$ cat src/rtl/irqc_pkg.sv
// Shared types and helpers for the irq_prio_ctrl priority interrupt controller.
package irqc_pkg;

  localparam int IRQC_STATE_W = 2;

  typedef enum logic [IRQC_STATE_W-1:0] {
    IDLE    = 2'd0,
    PRESENT = 2'd1,
    GAP     = 2'd2
  } irqc_state_e;

  // Index width for a field addressing n items; a single item still needs one bit.
  function automatic int idx_width(input int n);
    return (n > 1) ? $clog2(n) : 1;
  endfunction

endpackage

$ cat src/rtl/irqc_prio_enc.sv
// Combinational first-one finder over NBUS buses of NCH channels.
// Lowest bus wins; within a bus, lowest channel wins.
module irqc_prio_enc
  import irqc_pkg::*;
#(
  parameter  int NCH  = 9,
  parameter  int NBUS = 3,
  localparam int CW   = idx_width(NCH),
  localparam int BW   = idx_width(NBUS)
) (
  input  logic [NBUS*NCH-1:0] vec_i,
  output logic                found_o,
  output logic [BW-1:0]       bus_o,
  output logic [CW-1:0]       chan_o
);

  // Walk from the highest index down so the last hit written is the winner.
  always_comb begin
    // NOTE: every output gets a default first so no path leaves it unassigned (no latch).
    found_o = 1'b0;
    bus_o   = '0;
    chan_o  = '0;
    for (int b = NBUS - 1; b >= 0; b--) begin
      for (int c = NCH - 1; c >= 0; c--) begin
        if (vec_i[b*NCH+c]) begin
          found_o = 1'b1;
          bus_o   = BW'(b);
          chan_o  = CW'(c);
        end
      end
    end
  end

endmodule

$ cat src/rtl/irq_prio_ctrl.sv
// Registered priority interrupt controller with valid/ack handshake.
// Optional: define IRQC_EDGE_DETECT_EN for sticky rising-edge capture (default: level mode).
module irq_prio_ctrl
  import irqc_pkg::*;
#(
  parameter  int NCH  = 9,
  parameter  int NBUS = 3,
  localparam int CW   = idx_width(NCH),
  localparam int BW   = idx_width(NBUS),
  localparam int NREQ = NBUS * NCH
) (
  input  logic            clk,
  input  logic            rst_n,
  input  logic [NREQ-1:0] req,
  input  logic [NCH-1:0]  chan_en,
  output logic            irq_valid,
  output logic [BW-1:0]   irq_bus,
  output logic [CW-1:0]   irq_chan,
  input  logic            irq_ack,
  output logic [NBUS-1:0] bus_any
);

  irqc_state_e     state_q, state_d;
  logic [NREQ-1:0] pending_q, pending_d;
  logic [NREQ-1:0] eligible;
  logic [BW-1:0]   bus_q, bus_d;
  logic [CW-1:0]   chan_q, chan_d;
  logic [NBUS-1:0] bus_any_q, bus_any_d;
  logic            win_found;
  logic [BW-1:0]   win_bus;
  logic [CW-1:0]   win_chan;

  assign eligible = pending_q & {NBUS{chan_en}};

  irqc_prio_enc #(
    .NCH  (NCH),
    .NBUS (NBUS)
  ) u_enc (
    .vec_i   (eligible),
    .found_o (win_found),
    .bus_o   (win_bus),
    .chan_o  (win_chan)
  );

`ifdef IRQC_EDGE_DETECT_EN
  logic [NREQ-1:0] req_q;
  logic [NREQ-1:0] clr_mask;
  logic            ack_fire;

  assign ack_fire = (state_q == PRESENT) && irq_ack;

  always_comb begin
    clr_mask = '0;
    for (int b = 0; b < NBUS; b++) begin
      for (int c = 0; c < NCH; c++) begin
        clr_mask[b*NCH+c] = ack_fire && (bus_q == BW'(b)) && (chan_q == CW'(c));
      end
    end
  end

  // A fresh edge on the bit being acked survives the clear.
  assign pending_d = (pending_q & ~clr_mask) | (req & ~req_q);

  always_ff @(posedge clk or negedge rst_n) begin
    if (!rst_n) req_q <= '0;
    else        req_q <= req;
  end
`else
  assign pending_d = req;
`endif

  always_comb begin
    state_d = state_q;
    case (state_q)
      IDLE:    if (win_found) state_d = PRESENT;
      PRESENT: if (irq_ack)   state_d = GAP;
      GAP:                    state_d = IDLE;
      default:                state_d = IDLE;
    endcase
  end

  // Winner is latched only when leaving IDLE, so it cannot change while presented.
  always_comb begin
    bus_d  = bus_q;
    chan_d = chan_q;
    if (state_q == IDLE && win_found) begin
      bus_d  = win_bus;
      chan_d = win_chan;
    end
    for (int b = 0; b < NBUS; b++) begin
      bus_any_d[b] = |eligible[b*NCH +: NCH];
    end
  end

  always_ff @(posedge clk or negedge rst_n) begin
    if (!rst_n) begin
      state_q   <= IDLE;
      pending_q <= '0;
      bus_q     <= '0;
      chan_q    <= '0;
      bus_any_q <= '0;
    end else begin
      // NOTE: non-blocking assignments so every register samples pre-edge values.
      state_q   <= state_d;
      pending_q <= pending_d;
      bus_q     <= bus_d;
      chan_q    <= chan_d;
      bus_any_q <= bus_any_d;
    end
  end

  assign irq_valid = (state_q == PRESENT);
  assign irq_bus   = bus_q;
  assign irq_chan  = chan_q;
  assign bus_any   = bus_any_q;

endmodule

$ cat config.mk
export PLATFORM = ihp-sg13g2
export DESIGN_NAME = irq_prio_ctrl
export DESIGN_NICKNAME = d
export VERILOG_FILES = /design/src/rtl/irqc_pkg.sv /design/src/rtl/irqc_prio_enc.sv /design/src/rtl/irq_prio_ctrl.sv
export SDC_FILE = /design/constraint.sdc
export NUM_CORES = 1
export LEC_CHECK = 0
export BUFFER_PORTS_ARGS = -buffer_cell sg13g2_buf_2
export CORE_AREA = 18 18 116 119
export DETAILED_ROUTE_END_ITERATION = 16
export DIE_AREA = 0 0 134 137
export GPL_ROUTABILITY_DRIVEN = 0
export PLACE_DENSITY_LB_ADDON = 0.12
export SLEW_MARGIN = 20
export SYNTH_ARGS = -nofsm -noshare
export SYNTH_HDL_FRONTEND = slang
export SYNTH_SLANG_ARGS = --single-unit
export TNS_END_PERCENT = 30
$ cat constraint.sdc
create_clock -name clk -period 1.7 [get_ports clk]
set_clock_uncertainty 0.05 [all_clocks]
set_input_delay 0.085 -clock clk [delete_from_list [all_inputs] [get_ports clk]]
set_output_delay 0.085 -clock clk [all_outputs]
set_load 0.02 [all_outputs]
* Word level (Yosys, flattened, before mapping)
Cells that the tools add are included.
** Storage, ports and cells
- Logic and storage cells :: 99
- Register bits :: 38
- Input port bits :: 39
** Operators by class
- Equality and inequality tests :: 3
- Multiplexer cells :: 84
- Bitwise operators :: 1
- Reduce and logical (&&, ||, !) cells :: 6
** Operator list (number)
- $mux W4 :: 27
- $mux W2 :: 29
- $and A27 B27 Y27 :: 1
- $mux W1 :: 27
- $reduce_or A9 Y1 :: 3
- $pmux W2 S2 :: 1
- $eq A2 B1 Y1 const B :: 1
- $logic_not A2 Y1 :: 1
- $ne A2 B1 Y1 const B :: 1
- $ne A2 B2 Y1 const B :: 1
- $reduce_and A2 Y1 :: 1
- $logic_and A1 B1 Y1 :: 1

* Logic depth before layout (Yosys ltp)
Gate-level depths: netlist of run 1.
- Depth in word-level cells :: 30
- Gate-level depth with buffers :: 7

* Modules after synthesis
From an unflattened synthesis of run 1, not the netlist that was laid out.
** Unflattened totals
- Cell total of the unflattened synthesis :: 160
- Area total of the unflattened synthesis :: 3136.8 µm²
** By module, submodules not included
- irq_prio_ctrl :: area an instance 2443.7 µm², instances 1, cells an instance 92
- irqc_prio_enc :: area an instance 693.1 µm², instances 1, cells an instance 68

* Least setup slack after synthesis of run 1
OpenSTA, ideal clock, no wires.
- Path kind :: register to register
- Start :: register pending_q[4]
- End :: register chan_q[3] (netlist: irq_chan[3])
- Slack :: 0.510 ns
- Stages on the path, launching flop included :: 8
- Library setup time :: 0.119 ns
- Arrival time :: 1.021 ns
- Buffers on the path :: 1
- Clock period less this slack :: 1.190 ns
- Cells stage by stage :: dfrbpq_1 -> a22oi_1 -> and4_1 -> nand4_1 -> o21ai_1 -> buf_4 -> nor3_1 -> a21o_1
** Between the ends
- Cells in the longest elaborated chain, start to end :: 7
** RTL lines
- start: declaration :: RTL line irq_prio_ctrl.sv:24 : logic [NREQ-1:0] pending_q, pending_d;
- start signal: assignment :: RTL line irq_prio_ctrl.sv:105 : pending_q <= pending_d;
- $and A27 B27 Y27 * :: RTL line irq_prio_ctrl.sv:33 : assign eligible = pending_q & {NBUS{chan_en}};
- $mux W1 (5 in a row) :: RTL line irqc_prio_enc.sv:25 : if (vec_i[b*NCH+c]) begin
- $logic_and A1 B1 Y1 :: RTL line irq_prio_ctrl.sv:86 : if (state_q == IDLE && win_found) begin
- end signal: assignment :: RTL line irq_prio_ctrl.sv:107 : chan_q <= chan_d;
- end: declaration :: RTL line irq_prio_ctrl.sv:27 : logic [CW-1:0] chan_q, chan_d;
Mark *: on every way between the ends. The rest lies on a longest branch, timed or not.
A chain may end at the register's enable or synchronous reset.

* Worst setup path in the final report of run 1
- Start :: register pending_q[6]
- End :: register chan_q[1] (netlist: irq_chan[1])
** Between the ends
- Cells in the longest elaborated chain, start to end :: 9
** RTL lines (RTL line)
- $and A27 B27 Y27 * :: irq_prio_ctrl.sv:33
- $mux W1 (7 in a row) :: irqc_prio_enc.sv:25
- $logic_and A1 B1 Y1 :: irq_prio_ctrl.sv:86
Marks and branches as above.

==> reports/summary.txt, run 1 <==
Status: finished, final reports clean
First-pass GRT wire length: 8.94 mm
Skew-Pair Late Insertion Delay: 230 ps
Grt total ovfl: 0
Max-fanout violation count: 0
Wire length on Metal3: 2.37 mm
Critical Path End Type: flop
Initial antenna violation count: 0
Setup TNS: 0 ps
Peak supply drop: 3.01 mV
Routed WL: 5.68 mm
Mapped cell area: 0.00278 mm²
Number of global-route vias before repair: 1370
Drt wl/cell: 24.7 µm
Fraction of layout instances using a drive strength above 1: 25.7%
Sequential cell area fraction in the yosys report: 67.0%
Die W: 134 µm
CTS clk-pin slew, worst paths: 40 ps
Synthesized flop and latch total: 38
GRT busiest layer: Metal2
Wl on Metal2: 3.23 mm
Min cycle time layout: 1360 ps
PortBufs: 48
Slew margin rel.: 91.2%
Metal2 global-route usage: 11.8%
Cts bufs inserted: 9
Worst-path fanout max: 5
Drt first pass iters: 4
Cell chain of the critical path: a22oi_1, and4_1, nand4_1, o21ai_1, buf_2, buf_1, nand2_1, o21ai_1
Most used cell, CP: o21ai_1
Metal4 Track Usage GR: 0%
Max Slew Vio Count: 0
FMAX: 736 MHz
CTS H-tree lvls: 3
Synth Instances: 135
Unique masters post-synth: 19
Worst R2R Path Depth: 8
Cells after DPL: 188
Share of the synthesized area in the top cell type: 67.0%
Sink Count: 38
Ant diodes: 0
Post-Layout Cell Count: 230
R2R Path End: irq_chan[1]$_DFFE_PN0P_
Core Area: 0.00958 mm²
Tap Count: 0
Clock Tree Buf Depth: 2
Final nets: 269
Antenna Violating Nets Remaining: 0
Worst Setup SP: pending_q[6]$_DFF_PN0_
Min-Delay Path Class: primary input to async pin
Initial DRC Count: 79
Hold WS: 52.8 ps
Power Density: 535 mW/mm²
Clk root buf: buf_4
CP peak stage delay: 250 ps
Setup-failing EPs final: 0
Synth warn: 1
Critical path's top delay family: simple AND/OR/NAND/NOR gates
# rows: 26
Final clock period utilization by the worst path: 80.0%
CP max stage cell: and4_1
Total vias in the final route: 1312
Total GRT Usage: 4.53%
Top post-synthesis cells by area: dfrbpq_1 (67%), a22oi_1 (7.0%), nand2_1 (6.5%)
Worst Tran Pin Value: 221 ps
Syn Area/Cell: 20.6 µm²
Metal3 usage: 6.86%
R2R setup slack: 340 ps
Largest net degree at the start of global routing: 9
WP buf/inv: 2
I/O pins: 49
Overall power: 2.07 mW
RSZ-0062 raised after global routing: false
WP data arrival: 1410 ps
Initial Util: 29.0%
Data required time of the worst path: 1750 ps
Remaining DRCs: 0
Most frequent cell after synthesis: dfrbpq_1
Fin util: 40.4%
Die ar.: 0.0184 mm²
Hold Fails Final Rpt: 0
Vias per cell: 5.70
Kind of critical path: flop to flop
Startpoint Class: flop
Commonest cells post-synth: dfrbpq_1 (38), nand2_1 (25), a22oi_1 (18)
Top FF cell, synth: dfrbpq_1
TritonCTS clock tree: done
Final HPWL DP: 4.61 mm
Die span in y: 137 µm
Metal4 wire length: 87 µm
Worst r2r src: pending_q[6]$_DFF_PN0_
Largest area contributor in the netlist: dfrbpq_1
Synthesized net count: 174
Max-Cap Viols: 0
Layout Area Growth over Synthesis: 39.2%
Leak: 380 nW
## metal layers
metal | share of wire [%] | vias to the layer above
Metal1 | - | 717
Metal2 | 57 | 566
Metal3 | 42 | 29
Metal4 | 1.5 | 0
Metal5 | 0 | -
## layout make-up
cell class,count,area (µm²)
clock buffer,9,131
clock inverter,2,10.9
fill,598,5710
inverter,3,16.3
multi-input combinational,93,887
sequential,38,1860
timing repair buffer,85,962
## worst max-delay path by stage
| stage | to | depth (start not counted) |
|---|---|---|
| 2_1_floorplan | irq_chan[3]$_DFFE_PN0P_ | 7 |
| 6_report | irq_chan[1]$_DFFE_PN0P_ | 8 |
| 4_1_cts | irq_chan[1]$_DFFE_PN0P_ | 7 |
| 3_5_place_dp | irq_chan[1]$_DFFE_PN0P_ | 8 |
| 5_1_grt | irq_chan[1]$_DFFE_PN0P_ | 8 |
| 3_3_place_gp | irq_chan[2]$_DFFE_PN0P_ | 8 |
## cell usage in the layout, fill, tap and decap left out, types with 2 or more instances in the layout
cell type	count
a21o_1	4
a21oi_1	8
a221oi_1	3
a22oi_1	18
and2_1	6
and4_1	4
buf_1	7
buf_2	50
buf_4	9
dfrbpq_1	38
dlygate4sd3_1	28
inv_1	5
nand2_1	25
nand2b_1	3
nand3_1	5
nand4_1	2
nor2_1	2
o21ai_1	9
## logic make-up (layout without fill, tap and decap cells)
logic type      after synthesis  in the layout  share of synthesized area (%)
buf+inv                       4             99                           1.11
compound gates               42             42                           16.0
flops                        38             38                           67.0
simple gates                 51             51                           15.9
## repair_timing
item / in CTS / in global routing
setup buffers: 0 / 3
hold buffers: 28 / 0
gates resized for setup: 0 / 0
setup endpoints to repair: 0 / 1
endpoints found under the hold margin: 28 / 0
## registers in the layout, indices dropped and copies added (netlist names)
signal     count
pending_q     27
bus_any        3
irq_bus        2
state_q        2
irq_chan       4
## through the flow
stage,instance area [µm²],setup slack [ps]
final,3870,341
after global routing,3870,232
after CTS,3840,163
after detailed placement,3250,166
after global placement,3250,237
after floorplan,2780,510
## power breakdown
| part | internal, mW | switching [mW] |
|---|---|---|
| clock network | 0.197 | 0.192 |
| logic | 0.165 | 0.173 |
| registers | 1.31 | 0.0322 |
(Power assumes the default switching activity.)
==> run 2: changes to the inputs <==
==> constraint.sdc (replaced) <==
create_clock -name clk -period 1.3 [get_ports clk]
set_clock_uncertainty 0.05 [all_clocks]
set_input_delay 0.065 -clock clk [delete_from_list [all_inputs] [get_ports clk]]
set_output_delay 0.065 -clock clk [all_outputs]
set_load 0.02 [all_outputs]
==> run 2 against run 1 <==
- core utilization increased by 1.2 points
- combinational power increased by 32%
- wire length grew 5.0%
- critical endpoint unchanged
==> reports/summary.txt, run 2 (same netlist as run 1, synthesis figures left out) <==
Startpoint Class: flop
Drt first pass iters: 4 (unchanged)
Max-Cap Viols: 0 (unchanged)
Most frequent cells in the layout: buf_2 (51), dfrbpq_1 (38), dlygate4sd3_1 (29), nand2_1 (25), buf_1 (19)
Antenna Violating Nets Remaining: 0 (unchanged)
Min-Delay Path Class: primary input to flop
Hold WS: 44.9 ps (-7.91 ps)
Max FFs per register: 27 (unchanged)
Grt total ovfl: 0 (unchanged)
R2R setup slack: 30 ps (-310 ps)
Die span in y: 137 µm (unchanged)
Kind of critical path: flop to flop
RSZ-0062 raised after global routing: true
Ant diodes: 0 (unchanged)
Status: finished, final reports clean
Worst Tran Pin Value: 215 ps (-6.82 ps)
DP Area: 0.00331 mm² (+1.8%)
Peak supply drop: 7.20 mV (+140%)
Vias per cell: 5.59 (-2.0%)
Max Slew Vio Count: 0 (unchanged)
Place WS: -34.7 ps (-201 ps)
Max-fanout violation count: 0 (unchanged)
Sink Count: 38 (unchanged)
Clk root buf: buf_4
Drt wl/cell: 24.4 µm (-1.0%)
Worst R2R Path Depth: 7 (-1)
Final nets: 283 (+5.2%)
Total vias in the final route: 1364 (+4.0%)
Clock Tree Buf Depth: 2 (unchanged)
Die W: 134 µm (unchanged)
Setup-failing EPs final: 0 (unchanged)
Routed WL: 5.97 mm (+5.0%)
Final clock period utilization by the worst path: 97.4% (+17 points)
TritonCTS clock tree: done
Hold Fails Final Rpt: 0 (unchanged)
Total GRT Usage: 4.69% (+0.15 points)
Design area: 0.00398 mm² (+2.9%)
Most common cell after layout, fill and taps aside: buf_2
Worst Hold Depth: 3
Die ar.: 0.0184 mm² (unchanged)
# rows: 26 (unchanged)
CTS clk-pin slew, worst paths: 40 ps (about the same)
Initial DRC Count: 59 (-25%)
Leak: 372 nW (-2.2%)
Largest net degree at the start of global routing: 9 (unchanged)
CTS H-tree lvls: 3 (unchanged)
Overall power: 2.71 mW (+31%)
FMAX: 790 MHz (+7.4%)
I/O pins: 49 (unchanged)
First-pass GRT wire length: 9.11 mm (+1.9%)
Power Density: 681 mW/mm² (+27%)
Cts bufs inserted: 9 (unchanged)
Initial Util: 29.0% (unchanged)
PortBufs: 48 (unchanged)
Slew margin rel.: 91.4% (+0.27 points)
Worst-path fanout max: 6 (+1)
Min cycle time layout: 1270 ps (-93.3 ps)
Fraction of layout instances using a drive strength above 1: 24.6% (-1.1 points)
Top reg by flops: pending_q
Critical Path End Type: flop
Data required time of the worst path: 1360 ps (-390 ps)
Final setup margin: 34.2 ps (-307 ps)
Hold Crit Start: chan_en[8]
Fin util: 41.6% (+1.2 points)
Remaining DRCs: 0 (unchanged)
Tap Count: 0 (unchanged)
Number of fill cells in the layout: 600 (+0.33%)
Worst r2r src: pending_q[7]$_DFF_PN0_
Core Area: 0.00958 mm² (unchanged)
Final HPWL DP: 4.77 mm (+3.5%)
R2R Path End: irq_chan[1]$_DFFE_PN0P_
WP data arrival: 1320 ps (-90 ps)
Initial antenna violation count: 0 (unchanged)
Skew-Pair Late Insertion Delay: 230 ps (about the same)
WHS Endpoint: bus_any[0]$_DFF_PN0_
Layout Area Growth over Synthesis: 43.2%
Number of global-route vias before repair: 1445 (+5.5%)
run 2: changes by cell type in the layout (fill, tap and decap cells not counted), sizes merged:
cell | before | now
buf | 66 | 79
dlygate4sd3 | 28 | 29
run 2: worst max-delay path, cell delays in order, from the launching register on:
cell	delay, ps
dfrbpq_1	180
a22oi_1	120
and4_1	210
nand4_1	150
o21ai_1	160
buf_2	140
or2_1	80
o21ai_1	50
run 2: where the power goes:
group	switching, mW	internal (mW)
logic	0.227	0.220
registers	0.0404	1.71
clock network	0.252	0.258
run 2: how the worst max path moves through the flow:
| stage | from | endpoint | slack (ps) |
|---|---|---|---|
| 6_report | pending_q[7]$_DFF_PN0_ | irq_chan[1]$_DFFE_PN0P_ | 30 |
| 5_1_grt | pending_q[6]$_DFF_PN0_ | irq_chan[1]$_DFFE_PN0P_ | -30 |
| 4_1_cts | pending_q[6]$_DFF_PN0_ | irq_chan[1]$_DFFE_PN0P_ | 10 |
| 3_5_place_dp | chan_en[3] | irq_chan[1]$_DFFE_PN0P_ | -30 |
| 3_3_place_gp | chan_en[3] | irq_chan[1]$_DFFE_PN0P_ | 2 |
| 2_1_floorplan | pending_q[4]$_DFF_PN0_ | irq_chan[3]$_DFFE_PN0P_ | 110 |
run 2: layout make-up:
cell class                 count  area, µm²  share of cell area, %
multi-input combinational     93        887                   22.3
clock buffer                   9        131                   3.28
clock inverter                 2       10.9                  0.273
sequential                    38       1860                   46.8
inverter                       3       16.3                  0.410
timing repair buffer          99       1070                   27.0
run 2: repair_timing:
action,CTS,global route
endpoints found under the setup margin,3,5
cloned,0,0
pin swaps,3,6
hold buffers,29,0
endpoints found under the hold margin,31,0
setup buffers,3,5
gates resized for setup,1,0
run 2: per-stage QoR:
stage | TNS (ps) | instances
after floorplan | 0 | 135
after global placement | 0 | 196
after detailed placement | -64.5 | 196
after CTS | 0 | 239
after global routing | -59.0 | 244
final | 0 | 244
run 2: layer usage:
layer   track usage, %  wire length, µm  up-vias
Metal5               0                0        -
Metal4           0.249              153        0
Metal3            6.86             2500       23
Metal2            12.2             3320      596
Metal1               -                -      745
